<file path="src/rtl/jk_multimode_reg_if.sv">
// Bus bundle for jk_multimode_reg: control/data inputs and register outputs.
// When JK_MULTIMODE_REG_EDGE_EN is defined the bundle also carries the
// per-bit rise/fall pulse outputs.
interface jk_multimode_reg_if #(
    parameter int WIDTH = 8,
    parameter int CNT_W = 8
);
    logic             en;
    logic [1:0]       mode;
    logic [WIDTH-1:0] a;
    logic [WIDTH-1:0] b;
    logic             clr_err;
    logic [WIDTH-1:0] q;
    logic [WIDTH-1:0] qb;
    logic             err;
    logic             chg;
    logic [CNT_W-1:0] chg_cnt;
`ifdef JK_MULTIMODE_REG_EDGE_EN
    logic [WIDTH-1:0] rise;
    logic [WIDTH-1:0] fall;

    modport master (
        output en, mode, a, b, clr_err,
        input  q, qb, err, chg, chg_cnt, rise, fall
    );

    modport slave (
        input  en, mode, a, b, clr_err,
        output q, qb, err, chg, chg_cnt, rise, fall
    );
`else
    modport master (
        output en, mode, a, b, clr_err,
        input  q, qb, err, chg, chg_cnt
    );

    modport slave (
        input  en, mode, a, b, clr_err,
        output q, qb, err, chg, chg_cnt
    );
`endif
endinterface

</file>
<file path="src/rtl/jk_multimode_reg.sv">
// jk_multimode_reg: WIDTH-bit register with run-time JK/SR/D/T behaviour,
// clock enable, sticky illegal-SR error flag and a saturating change counter.
// Optional macro JK_MULTIMODE_REG_EDGE_EN adds registered per-bit rise/fall
// pulse outputs.
module jk_multimode_reg #(
    parameter int               WIDTH     = 8,
    parameter logic [WIDTH-1:0] RESET_VAL = '0,
    parameter int               CNT_W     = 8
) (
    input logic               clk,
    input logic               rst,
    jk_multimode_reg_if.slave bus
);
    localparam logic [1:0] MODE_JK = 2'b00;
    localparam logic [1:0] MODE_SR = 2'b01;
    localparam logic [1:0] MODE_D  = 2'b10;
    localparam logic [1:0] MODE_T  = 2'b11;

    localparam logic [CNT_W-1:0] CNT_MAX = {CNT_W{1'b1}};

    logic [WIDTH-1:0] state_q, state_d;
    logic             err_q, err_d;
    logic             chg_q, chg_d;
    logic [CNT_W-1:0] cnt_q, cnt_d;
    logic [WIDTH-1:0] q_n;
    logic             sr_illegal;

    // Per-bit next-state selection; each bit only looks at its own a/b/q.
    for (genvar gi = 0; gi < WIDTH; gi++) begin : g_bit
        logic bit_n;

        // Next value of bit gi according to the active mode.
        always_comb begin
            bit_n = state_q[gi];
            unique case (bus.mode)
                MODE_JK: begin
                    unique case ({bus.a[gi], bus.b[gi]})
                        2'b00:   bit_n = state_q[gi];
                        2'b01:   bit_n = 1'b0;
                        2'b10:   bit_n = 1'b1;
                        default: bit_n = ~state_q[gi];
                    endcase
                end
                MODE_SR: begin
                    unique case ({bus.a[gi], bus.b[gi]})
                        2'b01:   bit_n = 1'b0;
                        2'b10:   bit_n = 1'b1;
                        // 00 holds, 11 is illegal and also holds
                        default: bit_n = state_q[gi];
                    endcase
                end
                MODE_D:  bit_n = bus.a[gi];
                default: bit_n = bus.a[gi] ? ~state_q[gi] : state_q[gi];
            endcase
        end

        assign q_n[gi] = bit_n;
    end

    assign sr_illegal = (bus.mode == MODE_SR) && ((bus.a & bus.b) != '0);

    // Next-state for register, error flag, change pulse and counter.
    always_comb begin
        state_d = state_q;
        err_d   = err_q;
        chg_d   = 1'b0;
        cnt_d   = cnt_q;
        if (rst) begin
            state_d = RESET_VAL;
            err_d   = 1'b0;
            cnt_d   = '0;
        end else begin
            if (bus.en) begin
                state_d = q_n;
                chg_d   = (q_n != state_q);
            end
            // A new illegal-SR event beats a simultaneous clear.
            if (bus.en && sr_illegal) begin
                err_d = 1'b1;
            end else if (bus.clr_err) begin
                err_d = 1'b0;
            end
            if (chg_d && (cnt_q != CNT_MAX)) begin
                cnt_d = cnt_q + 1'b1;
            end
        end
    end

    // State registers.
    always_ff @(posedge clk) begin
        state_q <= state_d;
        err_q   <= err_d;
        chg_q   <= chg_d;
        cnt_q   <= cnt_d;
    end

    assign bus.q       = state_q;
    assign bus.qb      = ~state_q;
    assign bus.err     = err_q;
    assign bus.chg     = chg_q;
    assign bus.chg_cnt = cnt_q;

`ifdef JK_MULTIMODE_REG_EDGE_EN
    logic [WIDTH-1:0] rise_q, rise_d;
    logic [WIDTH-1:0] fall_q, fall_d;

    // Edge pulses only for enabled updates; reset never produces a pulse.
    always_comb begin
        rise_d = '0;
        fall_d = '0;
        if (!rst && bus.en) begin
            rise_d = q_n & ~state_q;
            fall_d = ~q_n & state_q;
        end
    end

    // Edge pulse registers.
    always_ff @(posedge clk) begin
        rise_q <= rise_d;
        fall_q <= fall_d;
    end

    assign bus.rise = rise_q;
    assign bus.fall = fall_q;
`endif

endmodule

</file>
<file path="src/flat_wrapper.sv">
// flat-port wrapper written by rule: the top's interface ports become plain ports
module jk_multimode_reg_flat 
#(
    parameter int               WIDTH     = 8,
    parameter logic [WIDTH-1:0] RESET_VAL = '0,
    parameter int               CNT_W     = 8
)
  (clk, rst, bus_en, bus_mode, bus_a, bus_b, bus_clr_err, bus_q, bus_qb, bus_err, bus_chg, bus_chg_cnt);
  jk_multimode_reg_if #(.WIDTH(WIDTH), .CNT_W(CNT_W)) bus_i ();
  input logic clk;
  input logic rst;
  input wire logic [$bits(bus_i.en)-1:0] bus_en;
  input wire logic [$bits(bus_i.mode)-1:0] bus_mode;
  input wire logic [$bits(bus_i.a)-1:0] bus_a;
  input wire logic [$bits(bus_i.b)-1:0] bus_b;
  input wire logic [$bits(bus_i.clr_err)-1:0] bus_clr_err;
  output wire logic [$bits(bus_i.q)-1:0] bus_q;
  output wire logic [$bits(bus_i.qb)-1:0] bus_qb;
  output wire logic [$bits(bus_i.err)-1:0] bus_err;
  output wire logic [$bits(bus_i.chg)-1:0] bus_chg;
  output wire logic [$bits(bus_i.chg_cnt)-1:0] bus_chg_cnt;
  assign bus_i.en = bus_en;
  assign bus_i.mode = bus_mode;
  assign bus_i.a = bus_a;
  assign bus_i.b = bus_b;
  assign bus_i.clr_err = bus_clr_err;
  assign bus_q = bus_i.q;
  assign bus_qb = bus_i.qb;
  assign bus_err = bus_i.err;
  assign bus_chg = bus_i.chg;
  assign bus_chg_cnt = bus_i.chg_cnt;
  jk_multimode_reg #(.WIDTH(WIDTH), .RESET_VAL(RESET_VAL), .CNT_W(CNT_W)) u_core (.clk(clk), .rst(rst), .bus(bus_i));
endmodule
</file>
<file path="config.mk">
export PLATFORM = asap7
export DESIGN_NAME = jk_multimode_reg_flat
export DESIGN_NICKNAME = d
export VERILOG_FILES = /design/src/rtl/jk_multimode_reg_if.sv /design/src/rtl/jk_multimode_reg.sv /design/src/flat_wrapper.sv
export SDC_FILE = /design/constraint.sdc
export NUM_CORES = 1
export LEC_CHECK = 0
export BUFFER_PORTS_ARGS = -buffer_cell BUFx2_ASAP7_75t_R
export CELL_PAD_IN_SITES_DETAIL_PLACEMENT = 1
export CELL_PAD_IN_SITES_GLOBAL_PLACEMENT = 2
export CORE_AREA = 1 1 9.5 9.7
export CORNER = WC
export DETAILED_ROUTE_END_ITERATION = 6
export DIE_AREA = 0 0 10.5 10.7
export GPL_ROUTABILITY_DRIVEN = 1
export PLACE_DENSITY = 0.81
export SYNTH_ARGS = -nofsm -noshare
export SYNTH_HDL_FRONTEND = slang
export SYNTH_SLANG_ARGS = --single-unit
</file>
<file path="constraint.sdc">
# times in ps, capacitances in fF
create_clock -name clk -period 825 [get_ports clk]
set_input_delay 82.5 -clock clk [delete_from_list [all_inputs] [get_ports clk]]
set_output_delay 82.5 -clock clk [all_outputs]
set_load 10 [all_outputs]
</file>
**After elaboration in Yosys (flattened, before gate mapping)**

Cells that the tools add are included.

- Bits in registers: 18
- Bits of input ports: 22
- Output and inout port bits: 26

- $add $sub $neg: 1
- Equal/unequal tests: 20
- Muxes and demuxes: 36
- Bitwise logic cells: 10
- Reduce and logical (&&, ||, !) cells: 14

Operators by type and width:

| kind | number |
|---|---|
| 1-bit case mux with 3 select lines | 16 |
| 2-bit by 1-bit equality test with 1-bit output (second input constant) | 9 |
| 2-bit equality test (second input constant) | 9 |
| 2-bit zero test | 9 |
| 1-bit case mux with 2 select lines | 8 |
| 1-bit two-way mux | 12 |
| 8-bit by 1-bit adder with 8-bit output (second input constant) | 1 |
| 8-bit bitwise AND | 1 |
| 8-bit inequality test | 1 |
| 8-bit inequality test (second input constant) | 1 |
| 1-bit NOT | 8 |
| 8-bit NOT | 1 |
| 8-bit nonzero test | 1 |
| 1-bit logical AND | 3 |
| 2-bit nonzero test | 1 |

**Longest topological paths before layout**

Gate-level depths: netlist of the first run.

- Depth in word-level cells: 7
- Mapped depth: 10
- Gate-level depth less buffers: 7

**Worst setup path after synthesis of the first run**

OpenSTA, ideal clock, no wires.

- Path kind: reg-to-reg
- From: register u_core.state_q[0] (netlist: u_core.bus.q[0])
- To: register u_core.cnt_q[0] (netlist: u_core.bus.chg_cnt[0])
- Library setup time: 29.6 ps
- Arrival: 601.3 ps
- Path slack: 194.1 ps
- Cell stages (with the launch flop): 9
- Cells stage by stage: DFFHQNx1 INVx1 AND3x1 AO221x1 OAI22x1 OR5x1 BUFx6f NAND2x1 AND3x2

- Cells in the longest elaborated chain, start to end: 7
- Elaborated cells on any way between the ends: 9
- Classes of those cells: 1 x eq/ne; 6 x mux; 1 x bitwise; 1 x reduce/logical

Ends and longest elaborated chain:

| element | RTL line | text |
|---|---|---|
| start: declaration | jk_multimode_reg.sv:21 | `logic [WIDTH-1:0] state_q, state_d;` |
| start signal: assignment | jk_multimode_reg.sv:91 | `state_q <= state_d;` |
| 1-bit NOT | jk_multimode_reg.sv:41, jk_multimode_reg.sv:53 |  |
| 1-bit case mux with 3 select lines or 1-bit two-way mux (tied branches) | jk_multimode_reg.sv:37, jk_multimode_reg.sv:53 |  |
| 1-bit case mux with 3 select lines | jk_multimode_reg.sv:35 | `unique case (bus.mode)` |
| 8-bit inequality test (*) | jk_multimode_reg.sv:75 | `chg_d = (q_n != state_q);` |
| 1-bit two-way mux (*) | jk_multimode_reg.sv:73 | `if (bus.en) begin` |
| 1-bit two-way mux (*) | jk_multimode_reg.sv:68 | `if (rst) begin` |
| 1-bit logical AND (*) | jk_multimode_reg.sv:83 | `if (chg_d && (cnt_q != CNT_MAX)) begin` |
| end signal: assignment | jk_multimode_reg.sv:94 | `cnt_q <= cnt_d;` |
| end: declaration | jk_multimode_reg.sv:24 | `logic [CNT_W-1:0] cnt_q, cnt_d;` |

Mark *: on every way between the ends. The rest lies on a longest branch, timed or not. The select of a mux whose other input is x is not followed.
A chain may end at the register's enable or synchronous reset.

**Final worst setup path of the first run**

- From: input port bus_mode[1]
- To: register u_core.cnt_q[6] (netlist: u_core.bus.chg_cnt[6])

- Cells in the longest elaborated chain, start to end: 6
- Elaborated cells on any way between the ends: 15
- Classes of those cells: 3 x eq/ne; 10 x mux; 2 x reduce/logical

Ends and longest elaborated chain:

| element | RTL line | text |
|---|---|---|
| start: declaration | flat_wrapper.sv:13 | `input wire logic [$bits(bus_i.mode)-1:0] bus_mode;` |
| 2-bit equality test, or another cell as far along | jk_multimode_reg.sv:35 |  |
| 1-bit case mux with 3 select lines | jk_multimode_reg.sv:35 |  |
| 8-bit inequality test (*) | jk_multimode_reg.sv:75 |  |
| 1-bit two-way mux (*) | jk_multimode_reg.sv:73 |  |
| 1-bit two-way mux (*) | jk_multimode_reg.sv:68 |  |
| 1-bit logical AND (*) | jk_multimode_reg.sv:83 |  |

Marked as above.

==> metrics.cfg, run 1 <==
[cts]
clk_latency_ps=69
cts_hold_buffers=0
clock_sinks=18
cts.path.max_buffers=2
post_cts_resize_count=0
cts_buffers=3
postCtsSetupBuffers=0
cts_root_buf=BUFx2
clk_pin_slew_ps=54
cts_tree=done
h-tree-depth=1

[grt]
grt_max_degree=27
overflow=0
grt_util_all_layers_pct=6.65
grt_first_pass_wirelength_microns=969
grt_pass1_vias=2137

[placement]
gp_congestion=0.524
place_hpwl_microns=459
portBuffers=47
dp_slack_ps=168
dpl.cell_count=323

[yosys]
synth_top_cell_area_share_pct=21.5
synth_area_leaders=DFFHQNx1, INVx1, NAND2x1
synth_area_per_cell_sq_um=0.108
yosys_warnings=1
ys_ff_latch=18
syn_nets=247
syn_inst=225
synth_cell_types=31
synth_top_area_cell=DFFHQNx1
ys_seq_area_share_pct=21.5
synth_area_sq_um=24.4

[floorplan]
dieHeight_microns=10.7
rows=31
start_util_pct=34.6
die_w_microns=10.5
core_area_sq_um=70.5
die-area_sq_um=112
pin_count=48

[timing]
fin_ws_ps=248
fin_crit_sh_pct=69.9
finalCriticalPeriod_ps=577
setup_violations=0
hold_violations=0
fmax_mhz=1730
setup_tns_ps=0
skew_ps=5.53
drv_slew=0
relSlewSlack_pct=41.7
worstMarginPinSlew_ps=187
rsz0062_at_grt=no

[route]
remaining_drc_errors=0
vias_per_cell=6.61
dr.pass1.iters=4
dr.first_iter.drc_count=49
finalWirelength_microns=597
via_count=2162
drtAntennaViolNets=0
wl_per_cell_microns=1.83

[power_and_ir_drop]
p_switching_w=0.0000227
swShare_pct=39.6
ir_drop_mv=0.397
seq_power_share_pct=39.6
power.leakage_nw=308
intPower_w=0.0000342
power.density_mw_per_mm2=2010
p_clk_share_pct=20.2
comb_power_share_pct=40.3

[cells_and_area]
nets=288
fin_cells=327
postLayoutCoreUtil_pct=40.4
syn_to_final_growth_pct=17.0
antenna_cells=0
drive_gt1_share_pct=30.9

[worst_hold_path]
hold_path_class=input pin to flip-flop
worstHoldStart=rst
min_to=u_core.bus.chg_cnt[7]
hold_depth=2

[worst_setup_path]
r2r_setup_slack_ps=288
worstPathRequired_ps=874
worstSetupEndpointType=flip-flop
cp-start-kind=input pin
worst_r2r_path_depth=6
timing.rr.start=u_core.bus.q[4]
cp_max_fo=17
r2r-end=u_core.bus.chg_cnt[6]
crit_arrival_ps=626
criticalPathCategory=input pin to flip-flop

[outcome]
status=finished clean

[run]
drv_cap=0

## power by group through the flow
| stage | logic [W] | registers (W) | clock network, W |
|---|---|---|---|
| 2_1_floorplan | 0.0000164 | 0.0000257 | 0 |
| 3_3_place_gp | 0.0000231 | 0.0000235 | 0 |
| 3_5_place_dp | 0.0000231 | 0.0000235 | 0 |
| 4_1_cts | 0.0000232 | 0.0000226 | 0.0000117 |
| 5_1_grt | 0.0000241 | 0.0000228 | 0.0000123 |
| 6_report | 0.0000230 | 0.0000226 | 0.0000115 |
## sequential cells by signal (all words and copies together) (netlist names)
name	cells
u_core.bus.chg_cnt	8
u_core.bus.q	8
u_core.bus.chg	1
u_core.bus.err	1
## routing by layer
layer  wire, microns  global-route usage (%)  vias up
M1                 -                       -      878
M2               234                    15.2     1127
M3               276                    12.8      128
M4                58                    1.88       29
M5                27                    2.49        0
M6                 0                       0        0
M7                 0                       0        -
## area by class of cell
type | count | area [sq um]
clock buffer | 4 | 0.335
sequential | 18 | 5.25
inverter | 50 | 2.23
multi-input combinational | 145 | 15.4
tap | 62 | 1.81
timing repair buffer | 48 | 3.50
fill | 504 | 42.0
## stage by stage
step | hold slack [ps] | total power (W) | instance area [sq um]
finish | 48.2 | 0.0000572 | 28.5
global placement | 87.0 | 0.0000466 | 28.2
floorplan | 80.9 | 0.0000420 | 24.4
detailed placement | 85.9 | 0.0000466 | 28.2
CTS | 48.2 | 0.0000575 | 28.5
global route | 47.7 | 0.0000591 | 28.5
## worst max-delay path: stages
cell and delay, ps:
BUFx2 64, BUFx2 74, NAND2x2 52, OA22x2 56, OA211x2 48, OR5x1 138, NAND2x1 57, OA211x2 50
## Yosys cell counts (all sizes together)
cell type  number
AOI221          1
AO32            1
NAND2          23
INV            50
AND3           17
OR5             2
AO21           19
AO221          10
OAI22           2
OAI21           8
OA211           9
AO22           12
BUF            12
OR3             9
AND5            1
NOR2            4
OR2             1
OA21            5
OA31            1
OA22            2
DFFHQN         18
OR4             3
AND2            2
AOI21           1
AND4           12
## cells by family after synthesis
kind of cell	after synthesis	share of synthesized area, %
AOI/OAI and AO/OA	71	34.6
DFF	18	21.5
and+or+nand+nor	74	28.6
buffers and inverters	62	15.3
## worst max-delay path by stage
stage,end,from,depth (start not counted),slack (ps)
floorplan,u_core.bus.chg_cnt[0],u_core.bus.q[0],8,194
global placement,u_core.bus.chg_cnt[6],bus_mode[1],8,174
detailed placement,u_core.bus.chg_cnt[6],bus_mode[1],8,168
CTS,u_core.bus.chg_cnt[6],bus_mode[1],8,248
global route,u_core.bus.chg_cnt[6],bus_mode[1],8,233
finish,u_core.bus.chg_cnt[6],bus_mode[1],8,248
## placed cells by master, fill, tap and decap left out, types with 2 or more instances in the layout
cell type  Yosys  layout
OA22x2         2       2
AO21x1        19      19
INVx1         47      47
OAI21x1        8       8
BUFx2          5      51
NAND2x1       21      21
OR4x1          3       3
AO22x1        12      12
AND2x2         2       2
OR5x1          2       2
NOR2x1         4       4
OA21x2         5       5
AO221x1       10      10
DFFHQNx1      18      18
INVx2          3       3
OAI22x1        2       2
AND3x2         5       5
OR3x1          9       9
AND3x1        12      12
NAND2x2        2       2
AND4x1        12      12
OA211x2        9       9
(Power assumes the default switching activity.)
==> run 2, diff against run 1 <==
- CORE_AREA: 1 1 9.5 9.7 -> 1 1 10.3 10.5
- DIE_AREA: 0 0 10.5 10.7 -> 0 0 11.3 11.5
- PLACE_DENSITY: 0.81 -> 0.72
- clock period: 825 -> 514 ps (I/O delays scaled with it)
==> metrics.cfg, run 2 (same netlist as run 1, synthesis figures left out) <==
[grt]
grt_pass1_vias=2183  ; was 2137
grt_first_pass_wirelength_mm=1.00  ; was 969 microns
grt_util_all_layers_pct=5.90  ; was 6.65%
overflow=0  ; unchanged
grt_max_degree=27  ; unchanged

[route]
wl_per_cell_microns=1.84  ; was 1.83 microns
vias_per_cell=6.52  ; was 6.61
via_count=2205  ; was 2162
dr.pass1.iters=3  ; was 4
remaining_drc_errors=0  ; unchanged
drtAntennaViolNets=0  ; unchanged
finalWirelength_microns=622  ; was 597 microns
dr.first_iter.drc_count=23  ; was 49

[power_and_ir_drop]
p_switching_w=0.0000370  ; was 0.0000227 W
p_clk_share_pct=19.9  ; was 20.2%
ir_drop_mv=0.710  ; was 0.397 mV
comb_power_share_pct=40.4  ; was 40.3%
intPower_w=0.0000560  ; was 0.0000342 W
power.leakage_nw=335  ; was 308 nW
swShare_pct=39.6  ; about the same
seq_power_share_pct=39.6  ; about the same
power.density_mw_per_mm2=3150  ; was 2010 mW/mm^2

[worst_setup_path]
worst_r2r_path_depth=7  ; was 6
worstSetupEndpointType=flip-flop  ; unchanged
crit_arrival_ps=537  ; was 626 ps
cp_max_fo=14  ; was 17
criticalPathCategory=flip-flop to flip-flop  ; was input pin to flip-flop
timing.rr.start=u_core.bus.q[4]  ; unchanged
r2r_setup_slack_ps=26  ; was 288 ps
worstPathRequired_ps=563  ; was 874 ps
cp-start-kind=flip-flop  ; was input pin
r2r-end=u_core.bus.chg_cnt[6]  ; unchanged

[timing]
fmax_mhz=2050
finalCriticalPeriod_ps=488
skew_ps=7.01  ; was 5.53 ps
fin_ws_ps=26.0  ; was 248 ps
fin_crit_sh_pct=94.9
rsz0062_at_grt=no  ; unchanged
drv_slew=0  ; unchanged
worstMarginPinSlew_ps=143  ; was 187 ps
relSlewSlack_pct=55.3  ; was 41.7%
setup_violations=0  ; unchanged
hold_violations=0  ; unchanged

[cts]
clock_sinks=18  ; unchanged
cts_hold_buffers=0  ; unchanged
cts_tree=done  ; unchanged
cts.path.max_buffers=2  ; unchanged
clk_latency_ps=70  ; was 69 ps
post_cts_resize_count=0  ; unchanged
cts_root_buf=BUFx2  ; unchanged
h-tree-depth=1  ; unchanged
cts_buffers=3  ; unchanged
clk_pin_slew_ps=56  ; was 54 ps
postCtsSetupBuffers=0  ; unchanged

[worst_hold_path]
hold_path_class=input pin to flip-flop  ; unchanged
worstHoldStart=rst  ; unchanged
hold_depth=2  ; unchanged
min_to=u_core.bus.chg_cnt[7]  ; unchanged

[floorplan]
dieHeight_microns=11.5  ; was 10.7 microns
start_util_pct=28.8  ; was 34.6%
core_area_sq_um=84.8  ; was 70.5 sq um
pin_count=48  ; unchanged
rows=34  ; was 31
die-area_sq_um=130  ; was 112 sq um
die_w_microns=11.3  ; was 10.5 microns

[cells_and_area]
drive_gt1_share_pct=37.8  ; was 30.9%
nets=293  ; was 288
postLayoutCoreUtil_pct=34.9  ; was 40.4%
fill_cells=551  ; was 504
final_common_cell=BUFx2  ; unchanged
antenna_cells=0  ; unchanged
layout_common_cells=BUFx2, INVx1, NAND2x1  ; unchanged
syn_to_final_growth_pct=21.5  ; was 17.0%

[placement]
place_hpwl_microns=485  ; was 459 microns
portBuffers=47  ; unchanged
gp_congestion=0.522  ; was 0.524
dp_slack_ps=25.5  ; was 168 ps

[run]
drv_cap=0  ; unchanged

[outcome]
status=finished clean  ; unchanged

-- run 2: how the worst max path moves through the flow --
stage / start / end / slack (ps) / cells after the start
after detailed placement: bus_mode[1] / u_core.bus.chg_cnt[6] / 26 / 9
after global placement: bus_mode[1] / u_core.bus.chg_cnt[6] / 25 / 9
after CTS: u_core.bus.q[4] / u_core.bus.chg_cnt[6] / 25 / 7
after floorplan: u_core.bus.q[0] / u_core.bus.chg_cnt[0] / -13 / 8
after global routing: u_core.bus.q[4] / u_core.bus.chg_cnt[6] / 13 / 7
final: u_core.bus.q[4] / u_core.bus.chg_cnt[6] / 26 / 7
-- run 2: power by group through the flow --
stage / Combinational [W] / Sequential, W / Clock, W
3_3_place_gp: 0.0000381 / 0.0000384 / 0
5_1_grt: 0.0000396 / 0.0000372 / 0.0000203
2_1_floorplan: 0.0000263 / 0.0000419 / 0
3_5_place_dp: 0.0000380 / 0.0000384 / 0
4_1_cts: 0.0000381 / 0.0000370 / 0.0000195
6_report: 0.0000378 / 0.0000370 / 0.0000186
-- run 2: worst max-delay path, stage by stage, from the launching register on --
cell and delay [ps]:
DFFHQNx2 124, OR4x1 62, OA211x2 54, AO32x1 47
OR5x1 65, BUFx6f 41, NAND2x1 29, OA211x2 42
-- run 2: cell type report --
cell class                 count  area (sq um)  share of cell area [%]
clock buffer                   4         0.335                    1.13
timing repair buffer          53          4.08                    13.8
sequential                    18          5.37                    18.1
multi-input combinational    145          15.4                    52.0
tap                           68          1.98                    6.70
inverter                      50          2.45                    8.27
-- run 2: through the flow --
step | cells | instance area [sq um] | power (W) | hold WS [ps] | setup TNS [ps]
floorplan | 225 | 24.7 | 0.0000682 | 77.6 | -77.3
global placement | 334 | 29.3 | 0.0000765 | 88.2 | 0
finish | 338 | 29.6 | 0.0000933 | 16.7 | 0
CTS | 338 | 29.6 | 0.0000946 | 14.4 | 0
detailed placement | 334 | 29.3 | 0.0000764 | 85.9 | 0
global route | 338 | 29.6 | 0.0000971 | 16.4 | 0
-- run 2: layer usage --
metal  global-route usage [%]  part of all wire (%)  up-vias  routed length [microns]
M1                          -                     -      888                        -
M2                       13.5                    42     1191                      260
M3                       11.7                    47       97                      294
M4                       2.02                   7.1       29                       44
M5                       1.52                   3.7        0                       23
M6                          0                     0        0                        0
M7                          0                     0        -                        0
==> run 3, diff against run 2 <==
- CORE_AREA: 1 1 10.3 10.5 -> 1 1 9.9 10.1
- DIE_AREA: 0 0 11.3 11.5 -> 0 0 10.9 11.1
- PLACE_DENSITY: 0.72 -> 0.75
- clock period: 514 -> 475 ps (I/O delays scaled with it)
==> metrics.cfg, run 3 (same netlist as run 1, synthesis figures left out) <==
[cts]
cts_buffers=3  ; unchanged
cts.path.max_buffers=2  ; unchanged
postCtsSetupBuffers=0  ; unchanged
clk_pin_slew_ps=52  ; was 56 ps
clk_latency_ps=71  ; was 70 ps
cts_tree=done  ; unchanged
cts_root_buf=BUFx2  ; unchanged
clock_sinks=18  ; unchanged
post_cts_resize_count=0  ; unchanged
cts_hold_buffers=0  ; unchanged
h-tree-depth=1  ; unchanged

[power_and_ir_drop]
ir_drop_mv=0.830  ; was 0.710 mV
totalPowerFinal_w=0.000102  ; was 0.0000933 W
power.density_mw_per_mm2=3330  ; was 3150 mW/mm^2
power.leakage_nw=351  ; was 335 nW

[timing]
drv_slew=0  ; unchanged
hold_violations=0  ; unchanged
rsz0062_at_grt=no  ; unchanged
fin_crit_sh_pct=97.4  ; was 94.9%
finalCriticalPeriod_ps=463  ; was 488 ps
skew_ps=8.23  ; was 7.01 ps
fmax_mhz=2160  ; was 2050 MHz
relSlewSlack_pct=55.4  ; was 55.3%
worstMarginPinSlew_ps=143  ; about the same
setup_violations=0  ; unchanged
fin_ws_ps=12.4  ; was 26.0 ps

[cells_and_area]
syn_to_final_growth_pct=25.4  ; was 21.5%
antenna_cells=0  ; unchanged
multiInputGateArea_sq_um=15.4  ; unchanged
final_common_cell=BUFx2  ; unchanged
nets=307  ; was 293
drive_gt1_share_pct=40.8  ; was 37.8%
seq_area_sq_um=5.37  ; unchanged
fill_cells=567  ; was 551
layout_common_cells=BUFx2, INVx1, NAND2x1  ; unchanged
postLayoutCoreUtil_pct=38.7  ; was 34.9%

[grt]
grt_first_pass_wirelength_mm=1.05  ; was 1.00 mm
overflow=0  ; unchanged
grt_util_all_layers_pct=6.59  ; was 5.90%
grt_pass1_vias=2272  ; was 2183
grt_max_degree=27  ; unchanged

[worst_setup_path]
criticalPathCategory=flip-flop to flip-flop  ; unchanged
crit_arrival_ps=516  ; was 537 ps
worstSetupEndpointType=flip-flop  ; unchanged
cp_max_fo=14  ; unchanged
worstPathRequired_ps=528  ; was 563 ps
cp-start-kind=flip-flop  ; unchanged

[route]
wl_per_cell_microns=1.84  ; about the same
m3WireLength_microns=306  ; was 294 microns
via_count=2288  ; was 2205
drtAntennaViolNets=0  ; unchanged
vias_per_cell=6.54  ; was 6.52
route.m4.wl_microns=34  ; was 44 microns
remaining_drc_errors=0  ; unchanged
dr.pass1.iters=2  ; was 3
wl_m2_microns=277  ; was 260 microns
dr.first_iter.drc_count=57  ; was 23
finalWirelength_microns=644  ; was 622 microns

[floorplan]
die_w_microns=10.9  ; was 11.3 microns
die-area_sq_um=121  ; was 130 sq um
start_util_pct=30.9  ; was 28.8%
dieHeight_microns=11.1  ; was 11.5 microns
pin_count=48  ; unchanged
rows=33  ; was 34
core_area_sq_um=78.9  ; was 84.8 sq um

[worst_hold_path]
hold_path_class=input pin to flip-flop  ; unchanged

[placement]
dp_slack_ps=-6.70  ; was 25.5 ps
place_hpwl_microns=509  ; was 485 microns
portBuffers=47  ; unchanged
gp_congestion=0.535  ; was 0.522

[run]
drv_cap=0  ; unchanged

[outcome]
status=finished clean  ; unchanged

run 3: critical path, stage by stage (launching register included):
cell,delay [ps]
DFFHQNx2,112
OR4x1,57
OA211x2,54
AO32x1,48
OR5x1,66
BUFx6f,41
NAND2x1,27
OA211x2,41
run 3: worst paths after layout:
kind	endpoint	cells past startpoint	slack (ps)	startpoint
setup / recovery	u_core.bus.chg_cnt[6]	7	12	u_core.bus.q[4]
hold / removal	u_core.bus.chg_cnt[7]	2	13	rst
setup reg to reg	u_core.bus.chg_cnt[6]	7	12	u_core.bus.q[4]
hold reg to reg	u_core.bus.chg_cnt[7]	1	84	u_core.bus.chg_cnt[7]
run 3: area by class of cell:
cell class,count,share of cell area (%)
clock buffers,4,0.954
inverters,50,8.02
multi-input cells,145,50.4
flip-flops and latches,18,17.6
well taps,66,6.30
repair buffers,67,16.8
run 3: report_power, final:
part	internal, W	leakage [nW]	switching [W]	total, W
Combinational	0.0000164	295	0.0000266	0.0000433
Sequential	0.0000374	52.2	0.00000200	0.0000395
Clock	0.00000669	3.77	0.0000122	0.0000189
run 3: per-layer routing:
layer  up-vias  share of wire (%)  track usage (%)
M1         916                  -                -
M2        1244                 43             14.7
M3          97                 48             13.3
M4          31                5.3             1.81
M5           0                3.9             2.02
M6           0                  0                0
M7           -                  0                0
run 3: metrics by stage:
step / setup TNS, ps / hold WS [ps] / cells / instance area, sq um
floorplan: -349 / 73.7 / 225 / 24.7
global placement: -5.05 / 85.3 / 346 / 30.3
detailed placement: -19.9 / 85.7 / 346 / 30.3
CTS: 0 / 13.3 / 350 / 30.6
global route: 0 / 12.1 / 350 / 30.6
finish: 0 / 13.3 / 350 / 30.6
